File: src/rtl/mips_pkg.sv
`default_nettype none
// ============================================================================
// Package : mips_pkg
// Brief   : Opcode, funct, ALU-control, mux-select and state codes shared by
//           the multicycle controller and its ALU decoder.
// Rev     : 1.0
// ============================================================================
package mips_pkg;

    localparam logic [5:0] c_op_rtype = 6'b000000;
    localparam logic [5:0] c_op_lw    = 6'b100011;
    localparam logic [5:0] c_op_sw    = 6'b101011;
    localparam logic [5:0] c_op_beq   = 6'b000100;
    localparam logic [5:0] c_op_bne   = 6'b000101;
    localparam logic [5:0] c_op_addi  = 6'b001000;
    localparam logic [5:0] c_op_j     = 6'b000010;

    localparam logic [5:0] c_fn_add = 6'b100000;
    localparam logic [5:0] c_fn_sub = 6'b100010;
    localparam logic [5:0] c_fn_and = 6'b100100;
    localparam logic [5:0] c_fn_or  = 6'b100101;
    localparam logic [5:0] c_fn_slt = 6'b101010;
    localparam logic [5:0] c_fn_sll = 6'b000000;
    localparam logic [5:0] c_fn_srl = 6'b000010;

    localparam logic [3:0] c_alu_and = 4'b0000;
    localparam logic [3:0] c_alu_or  = 4'b0001;
    localparam logic [3:0] c_alu_add = 4'b0010;
    localparam logic [3:0] c_alu_sub = 4'b0110;
    localparam logic [3:0] c_alu_slt = 4'b0111;
    localparam logic [3:0] c_alu_sll = 4'b1000;
    localparam logic [3:0] c_alu_srl = 4'b1001;

    localparam logic [1:0] c_srcb_rd2    = 2'b00;
    localparam logic [1:0] c_srcb_four   = 2'b01;
    localparam logic [1:0] c_srcb_imm    = 2'b10;
    localparam logic [1:0] c_srcb_imm_sh = 2'b11;

    localparam logic [1:0] c_pcsrc_alu    = 2'b00;
    localparam logic [1:0] c_pcsrc_aluout = 2'b01;
    localparam logic [1:0] c_pcsrc_jump   = 2'b10;

    typedef enum logic [3:0] {
        ST_FETCH    = 4'd0,
        ST_DECODE   = 4'd1,
        ST_MEMADR   = 4'd2,
        ST_MEMREAD  = 4'd3,
        ST_MEMWB    = 4'd4,
        ST_MEMWRITE = 4'd5,
        ST_EXECUTE  = 4'd6,
        ST_ALUWB    = 4'd7,
        ST_BRANCH   = 4'd8,
        ST_ADDIEXEC = 4'd9,
        ST_ADDIWB   = 4'd10,
        ST_JUMP     = 4'd11
    } state_t;

    function automatic logic op_supported(input logic [5:0] op);
        case (op)
            c_op_rtype, c_op_lw, c_op_sw, c_op_beq,
            c_op_bne, c_op_addi, c_op_j: op_supported = 1'b1;
            default:                     op_supported = 1'b0;
        endcase
    endfunction

endpackage
`default_nettype wire

File: src/rtl/mc_alu_decoder.sv
`default_nettype none
// ============================================================================
// Module : mc_alu_decoder
// Brief  : R-type funct field to ALU control, shift select and validity flag.
// Rev    : 1.0
// ============================================================================
module mc_alu_decoder
    import mips_pkg::*;
(
    input  logic [5:0] i_funct,
    output logic [3:0] o_alu_control,
    output logic       o_shift,
    output logic       o_valid
);

    always_comb begin
        o_alu_control = c_alu_add;
        o_shift       = 1'b0;
        o_valid       = 1'b1;
        case (i_funct)
            c_fn_add: o_alu_control = c_alu_add;
            c_fn_sub: o_alu_control = c_alu_sub;
            c_fn_and: o_alu_control = c_alu_and;
            c_fn_or:  o_alu_control = c_alu_or;
            c_fn_slt: o_alu_control = c_alu_slt;
            c_fn_sll: begin
                o_alu_control = c_alu_sll;
                o_shift       = 1'b1;
            end
            c_fn_srl: begin
                o_alu_control = c_alu_srl;
                o_shift       = 1'b1;
            end
            default:  o_valid = 1'b0;
        endcase
    end

endmodule
`default_nettype wire

File: src/rtl/multicycle_controller.sv
`default_nettype none
// ============================================================================
// Module : multicycle_controller
// Brief  : Multicycle MIPS control FSM with MEM_WAIT wait states per memory access.
// Rev    : 1.0
// ============================================================================
module multicycle_controller
    import mips_pkg::*;
#(
    parameter int unsigned MEM_WAIT = 0
) (
    input  logic       i_clk,
    input  logic       i_arst,
    input  logic [5:0] i_opcode,
    input  logic [5:0] i_funct,
    input  logic       i_zero,
    output logic       o_pc_write,
    output logic       o_ir_write,
    output logic       o_mem_write,
    output logic       o_reg_write,
    output logic       o_iord,
    output logic       o_reg_dst,
    output logic       o_memto_reg,
    output logic       o_alu_src_a,
    output logic       o_shift,
    output logic [1:0] o_alu_src_b,
    output logic [1:0] o_pc_src,
    output logic [3:0] o_alu_control,
    output logic [3:0] o_state,
    output logic       o_illegal
);

    localparam logic [3:0] c_wait_last = MEM_WAIT[3:0];

    state_t     r_state;
    logic [3:0] r_wait_cnt;
    logic       w_mem_state;
    logic       w_wait_done;
    logic [3:0] w_fn_alu;
    logic       w_fn_shift;
    logic       w_fn_valid;
    logic       w_pc_write;
    logic       w_ir_write;
    logic       w_mem_write;
    logic       w_reg_write;
    logic       w_illegal;

    mc_alu_decoder u_alu_dec (
        .i_funct       (i_funct),
        .o_alu_control (w_fn_alu),
        .o_shift       (w_fn_shift),
        .o_valid       (w_fn_valid)
    );

    assign w_mem_state = (r_state == ST_FETCH) || (r_state == ST_MEMREAD) ||
                         (r_state == ST_MEMWRITE);
    assign w_wait_done = (r_wait_cnt == c_wait_last);

    // Memory states hold until the counter reaches MEM_WAIT; every exit clears it.
    always_ff @(posedge i_clk or negedge i_arst) begin
        if (!i_arst) begin
            r_state    <= ST_FETCH;
            r_wait_cnt <= '0;
        end else if (w_mem_state && !w_wait_done) begin
            r_wait_cnt <= r_wait_cnt + 4'd1;
        end else begin
            r_wait_cnt <= '0;
            case (r_state)
                ST_FETCH:    r_state <= ST_DECODE;
                ST_DECODE: begin
                    case (i_opcode)
                        c_op_lw, c_op_sw:   r_state <= ST_MEMADR;
                        c_op_rtype:         r_state <= ST_EXECUTE;
                        c_op_beq, c_op_bne: r_state <= ST_BRANCH;
                        c_op_addi:          r_state <= ST_ADDIEXEC;
                        c_op_j:             r_state <= ST_JUMP;
                        default:            r_state <= ST_FETCH;
                    endcase
                end
                ST_MEMADR:   r_state <= (i_opcode == c_op_lw) ? ST_MEMREAD : ST_MEMWRITE;
                ST_MEMREAD:  r_state <= ST_MEMWB;
                ST_EXECUTE:  r_state <= w_fn_valid ? ST_ALUWB : ST_FETCH;
                ST_ADDIEXEC: r_state <= ST_ADDIWB;
                default:     r_state <= ST_FETCH;
            endcase
        end
    end

    always_comb begin
        w_pc_write    = 1'b0;
        w_ir_write    = 1'b0;
        w_mem_write   = 1'b0;
        w_reg_write   = 1'b0;
        w_illegal     = 1'b0;
        o_iord        = 1'b0;
        o_reg_dst     = 1'b0;
        o_memto_reg   = 1'b0;
        o_alu_src_a   = 1'b0;
        o_shift       = 1'b0;
        o_alu_src_b   = c_srcb_rd2;
        o_pc_src      = c_pcsrc_alu;
        o_alu_control = c_alu_add;
        case (r_state)
            ST_FETCH: begin
                o_alu_src_b = c_srcb_four;
                w_pc_write  = w_wait_done;
                w_ir_write  = w_wait_done;
            end
            ST_DECODE: begin
                o_alu_src_b = c_srcb_imm_sh;
                w_illegal   = !op_supported(i_opcode);
            end
            ST_MEMADR, ST_ADDIEXEC: begin
                o_alu_src_a = 1'b1;
                o_alu_src_b = c_srcb_imm;
            end
            ST_MEMREAD:  o_iord = 1'b1;
            ST_MEMWRITE: begin
                o_iord      = 1'b1;
                w_mem_write = w_wait_done;
            end
            ST_MEMWB: begin
                o_memto_reg = 1'b1;
                w_reg_write = 1'b1;
            end
            ST_EXECUTE: begin
                o_alu_src_a   = 1'b1;
                o_alu_control = w_fn_alu;
                o_shift       = w_fn_shift;
                w_illegal     = !w_fn_valid;
            end
            ST_ALUWB: begin
                o_reg_dst   = 1'b1;
                w_reg_write = 1'b1;
            end
            ST_BRANCH: begin
                o_alu_src_a   = 1'b1;
                o_alu_control = c_alu_sub;
                o_pc_src      = c_pcsrc_aluout;
                w_pc_write    = ((i_opcode == c_op_beq) && i_zero) ||
                                ((i_opcode == c_op_bne) && !i_zero);
            end
            ST_ADDIWB:   w_reg_write = 1'b1;
            ST_JUMP: begin
                o_pc_src   = c_pcsrc_jump;
                w_pc_write = 1'b1;
            end
            default: ;
        endcase
    end

    // Strobes are masked while reset is low so nothing fires from the held FETCH state.
    assign o_pc_write  = w_pc_write  & i_arst;
    assign o_ir_write  = w_ir_write  & i_arst;
    assign o_mem_write = w_mem_write & i_arst;
    assign o_reg_write = w_reg_write & i_arst;
    assign o_illegal   = w_illegal   & i_arst;
    assign o_state     = r_state;

endmodule
`default_nettype wire

File: config.mk
export PLATFORM = asap7
export DESIGN_NAME = multicycle_controller
export DESIGN_NICKNAME = d
export VERILOG_FILES = /design/src/rtl/mips_pkg.sv /design/src/rtl/mc_alu_decoder.sv /design/src/rtl/multicycle_controller.sv
export SDC_FILE = /design/constraint.sdc
export NUM_CORES = 1
export LEC_CHECK = 0
export BUFFER_PORTS_ARGS = -buffer_cell BUFx2_ASAP7_75t_R
export CAP_MARGIN = 10
export CORE_MARGIN = 1.2
export CORE_UTILIZATION = 51
export CORNER = WC
export CTS_CLUSTER_DIAMETER = 40
export DETAILED_ROUTE_END_ITERATION = 8
export PLACE_DENSITY = 0.81
export SLEW_MARGIN = 20
export SYNTH_ARGS = -nofsm -noshare
export SYNTH_HDL_FRONTEND = slang
export SYNTH_SLANG_ARGS = --single-unit
export TNS_END_PERCENT = 20
File: constraint.sdc
# times in ps, capacitances in fF
create_clock -name i_clk -period 430 [get_ports i_clk]
set_input_delay 21.5 -clock i_clk [delete_from_list [all_inputs] [get_ports i_clk]]
set_output_delay 21.5 -clock i_clk [all_outputs]
set_load 3 [all_outputs]
Word level (Yosys, flattened, before mapping):

Cells that the tools add are included.

* bits in registers: 8
* memory bits (writable): 0
* memories kept: 0
* word-level logic and storage cells: 77
* output and inout bits: 22
* bits in read-only memories: 0
* bits in latches: 0

* multiplexer cells: 23
* bitwise gates (word level): 5
* equality and inequality tests: 23
* $mul: 0
* div/mod/pow operators: 0
* reductions and logical operators: 23
* add/subtract/negate cells: 1
* shifts and indexed selects: 0
* order comparisons: 0

Operators by type and width (count)
* case mux 4 bit (6 select lines): 2
* == test 6 bit (second input constant): 7
* case mux 4 bit (5 select lines): 1
* == test 4 x 3 -> 1 bit (second input constant): 4
* == test 4 bit (second input constant): 4
* OR reduction 7 bit: 2
* == test 6 x 2 -> 1 bit (second input constant): 2
* == test 6 x 3 -> 1 bit (second input constant): 2
* zero test 6 bit: 2
* two-way mux 1 bit: 12
* OR reduction 2 bit: 5
* == test 4 x 2 -> 1 bit (second input constant): 2
* zero test 4 bit: 2
* case mux 4 bit (2 select lines): 1
* == test 6 x 4 -> 1 bit (second input constant): 1
* two-way mux 3 bit: 2
* case mux 2 bit (3 select lines): 1
* AND 1 bit: 5
* adder 4 x 1 -> 4 bit (second input constant): 1
* == test 4 x 1 -> 1 bit (second input constant): 1
* zero test 1 bit: 4
* two-way mux 4 bit: 1
* case mux 2 bit (2 select lines): 1
* OR reduction 4 bit: 1
* 5 further kinds: 9

Longest topological paths before layout:

* depth in word-level cells: 7
* gate-level depth with buffers: 6
* gate-level depth less buffers: 5

Cells and area by module:

From an unflattened synthesis, not the netlist that was laid out.

* cell total of the unflattened synthesis: 127
* area, all modules: 14.784 µm²

By module, submodules not included
* multicycle_controller: seq. area each 3.033 µm², cells an instance 104, instances 1, area an instance 12.685 µm²
* mc_alu_decoder: seq. area each 0.000 µm², cells an instance 23, instances 1, area an instance 2.100 µm²

Worst setup path before layout:

OpenSTA, ideal clock, no wires.

* path type: flip-flop to flip-flop
* start: reg r_state[2] (netlist: o_state[2])
* end: reg r_state[1] (netlist: o_state[1])
* slack: 75.4 ps
* period minus slack after synthesis: 354.6 ps
* cell stages (with the launch flop): 5
* arrival time: 320.1 ps
* cells stage by stage: DFFASRHQNx1 -> BUFx3 -> OR5x1 -> OAI22x1 -> OA33x2

* longest elaborated chain between the ends: 4
* elaborated cells on any way between the ends: 11

Ends and longest elaborated chain
* from (decl): RTL line multicycle_controller.sv:35 `state_t r_state;`
* from (signal assigned): RTL line multicycle_controller.sv:80 `ST_MEMADR: r_state <= (i_opcode == c_op_lw) ? ST_MEMREAD : ST_MEMWRITE;`
* from (signal assigned): RTL line multicycle_controller.sv:82 `ST_EXECUTE: r_state <= w_fn_valid ? ST_ALUWB : ST_FETCH;`
* branches (longest 4 deep; another with case mux 4 bit (6 select lines))

Several ways; the timed one is not identified.
A chain may end at the register's enable or synchronous reset.

Final worst setup path:

* start: reg r_state[0] (netlist: o_state[0])
* end: out o_alu_control[1]

* longest elaborated chain between the ends: 2
* elaborated cells on any way between the ends: 3

Ends and longest elaborated chain
* == test 4 bit / == test 4 x 3 -> 1 bit (equally long branches): RTL line multicycle_controller.sv:103 `case (r_state)`
* case mux 4 bit (2 select lines) (*): RTL line multicycle_controller.sv:103
* to (decl): RTL line multicycle_controller.sv:28 `output logic [3:0] o_alu_control,`

Every way passes the cells marked *; elsewhere a longest branch is shown, timed or not.

==> metrics.md <==
| Metric | Value |
|---|---|
| Status | finished, final reports clean |
| Overflow after GRT | 0 |
| Worst Path Required | 409 ps |
| Crit Path Class | reg -> out |
| Clock Path Buffers | 2 |
| Slew Limit Fails | 0 |
| Worst skew pair latency | 55 ps |
| Worst Setup Slack post-DPL | 50.8 ps |
| 1st-pass router iterations | 2 |
| First-pass GRT wire length | 538 µm |
| CTS Root Cell | BUFx2 |
| Fmax | 2370 MHz |
| Post-synthesis register bit count | 8 |
| Clock share of power | 11.2% |
| # rows | 18 |
| Post-Synthesis Cells | 113 |
| RSZ-0062 raised after global routing | yes |
| Rel. slew slack | 68.1% |
| Hold Path Class | in -> async |
| Post-Syn Area per Cell | 0.119 µm² |
| Initial Util | 54.4% |
| Max-Cap Viols | 0 |
| Placed wire-length estimate | 260 µm |
| Clk slew on worst S/H paths | 23 ps |
| Largest family of logic cells by synthesized area | simple AND/OR/NAND/NOR gates |
| Final WS setup | 7.89 ps |
| CTS tree | done |
| PortBufs | 36 |
| Clock Skews | 2.86 ps |
| Net Sw Frac | 46.2% |
| 1st-iter DRT viols | 58 |
| I/O Pins | 37 |
| Post-synthesis compound-gate area fraction | 21.7% |
| GR peak layer | M2 |
| CTS sink count | 8 |
| Flop pwr share | 18.5% |
| Die height | 7.53 µm |
| Mapped Area | 13.4 µm² |
| Filler cells | 158 |
| CP Capture Type | output port |
| Detailed-route wire length per cell | 1.61 µm |
| Dpl cells | 190 |
| Adder-Cell Fraction of Synth Area | 0% |
| Max VDD drop | 0.00297 V |
| Register area share after synthesis | 22.6% |
| Area Overhead vs Synth | 33.7% |
| GR Util M4 | 3.09% |
| Detail-routed via count per cell | 6.33 |
| CORE AREA | 24.7 µm² |
| Routed WL | 321 µm |
| Die W | 7.53 µm |
| Largest net degree at the start of global routing | 10 |
| DRC Markers | 0 |
| Cell internal pwr | 52.7 µW |
| Psw | 45.4 µW |
| Synth unique cells | 36 |
| Layout Nets | 181 |
| Fin crit period | 422 ps |
| Max FO, Critical Path | 7 |
| Combinational share of power | 70.3% |
| Pwr/cell area | 5490 nW/µm² |
| Hold WS | 26.3 ps |
| M2 Usage GRT | 14.8% |
| Simple-Gate Fraction of Synth Area | 38.4% |
| Max incr delay on CP | 124 ps |
| Share of cells above drive strength 1 | 50.6% |
| CTS buffer count | 3 |
| Vias in the first global route | 1193 |
| Xor/xnor share of the synthesized area | 7.39% |
| Full die area | 56.7 µm² |
| Finish-stage setup viols | 0 |
| Leak | 0.233 µW |
| Via Count | 1265 |
| Final period util | 98.2% |
| Synth warn | 1 |
| Global-route track usage on M3 | 14.1% |
| Final Non-Filler Cells | 200 |
| CTS H-tree depth | 1 |
| Worst-path cell chain | INVx2 > OR5x1 > OR3x1 > BUFx3 |
| Slew @ Worst Pin | 102 ps |
| Antenna Cells | 0 |
| Final Hold Fails | 0 |
| Final ANT Viol Nets | 0 |
| CP max stage cell | DFFASRHQNx1 |
| Final GP Congestion | 0.511 |
| Worst EP arrival | 401 ps |
| GRT Total Usage | 6.98% |
| Layout Utilization | 72.7% |
| Startpoint Class | flop |
power by group through the flow:
stage | sequential, µW | combinational (µW) | clock [µW]
6_report | 18.2 | 69.2 | 11.0
4_1_cts | 18.6 | 66.5 | 11.0
2_1_floorplan | 17.3 | 49.4 | 0
3_3_place_gp | 19.5 | 64.0 | 0
5_1_grt | 18.4 | 72.5 | 11.9
3_5_place_dp | 19.4 | 64.4 | 0
sequential cells by signal (all words and copies together), names as in the netlist:
signal and count:
r_wait_cnt 4, o_state 4
area by class of cell:
cell class              count  area, µm²  area share (%)
multi-input cells          84       9.05            50.5
repair buffers             48       3.56            19.8
flip-flops and latches      8       3.03            16.9
well taps                  36       1.05            5.85
inverters                  13      0.671            3.74
tie cells                   8      0.350            1.95
clock buffers               3      0.219            1.22
metrics by stage:
step           setup TNS [ps]  total power, µW  area [µm²]
6_report                    0             98.4        17.9
3_3_place_gp                0             83.5        17.1
5_1_grt                 -3.79              103        17.9
3_5_place_dp                0             83.8        17.1
2_1_floorplan               0             66.7        13.7
4_1_cts                     0             96.2        17.8
final timing paths:
path,depth (start not counted),from,slack (ps),endpoint
min,3,i_arst,26,o_state[1]$_DFFE_PN0N_
max in group asynchronous,3,i_arst,379,o_state[0]$_DFFE_PN0N_
min reg2reg,2,r_wait_cnt[2]$_DFF_PN0_,113,r_wait_cnt[2]$_DFF_PN0_
max reg2reg,6,o_state[0]$_DFFE_PN0N_,38,o_state[1]$_DFFE_PN0N_
min in group i_clk,4,i_opcode[2],62,o_state[3]$_DFFE_PN0N_
max,4,o_state[0]$_DFFE_PN0N_,8,o_alu_control[1]
kinds of logic after synthesis:
group | after synthesis
other | 1
DFF | 8
xor gates and xnor gates | 6
AOI/OAI and AO/OA | 24
buffers and inverters | 20
and+or+nand+nor | 54
metal layers:
| metal | up-vias | wire, µm |
|---|---|---|
| M1 | 498 | - |
| M2 | 661 | 113 |
| M3 | 89 | 157 |
| M4 | 17 | 38 |
| M5 | 0 | 11 |
| M6 | 0 | 0 |
| M7 | - | 0 |
synth_stat cells:
master       number  area share (%)
AND2x2            8             5.2
AND3x1           14             9.1
AND4x1            5             3.8
AND4x2            1            0.87
AND5x1            2             1.7
AO21x1            2             1.3
AO21x2            1            0.76
AO221x1           1             1.1
AO22x1            1            0.98
AO32x1            2             1.7
AOI211x1          3             3.9
BUFx2             4             2.2
BUFx3             2             1.3
BUFx6f            1             1.1
DFFASRHQNx1       8              23
INVx1             9             2.9
INVx2             2            0.87
INVx3             1            0.54
INVx4             1            0.65
NAND2x1           7             4.6
NOR2x1            6             3.9
NOR2x2            1             1.1
OA211x2           4             3.5
OA21x2            6             4.6
OA33x2            1             1.1
OAI21x1           2             1.7
OAI22x1           1             1.1
OR2x6             1             1.3
OR3x1             4             2.6
OR4x1             2             1.5
OR4x2             1            0.87
OR5x1             2             1.7
TIEHIx1           1            0.33
XNOR2x1           2             2.6
XNOR2x2           2             2.4
XOR2x2            2             2.4
worst max-delay path, delay by kind of cell (launching register included):
| kind | cells | cell delay, ps |
|---|---|---|
| and+or+nand+nor | 2 | 149 |
| DFF | 1 | 124 |
| buffers and inverters | 2 | 70 |
what timing repair did:
item                                    4_1_cts  5_1_grt
resized for setup                             0        2
hold buffers                                  2        0
setup buffers                                 3        2
endpoints found under the setup margin        2        4
hold endpoints to repair                      8        0
pin swaps                                     0        1
cells in the final DEF, fill, tap and decap left out, types with 3 or more instances in the layout:
cell type    netlist  routed
AND2x2             8       8
AND4x1             5       5
BUFx2              4      47
TIEHIx1            1       8
AND3x1            14      14
OA211x2            4       4
NOR2x1             6       6
INVx1              9       9
OR3x1              4       4
OA21x2             6       6
BUFx3              2       4
AOI211x1           3       3
DFFASRHQNx1        8       8
NAND2x1            7       7
No activity file was read; power rests on OpenSTA's default activity.
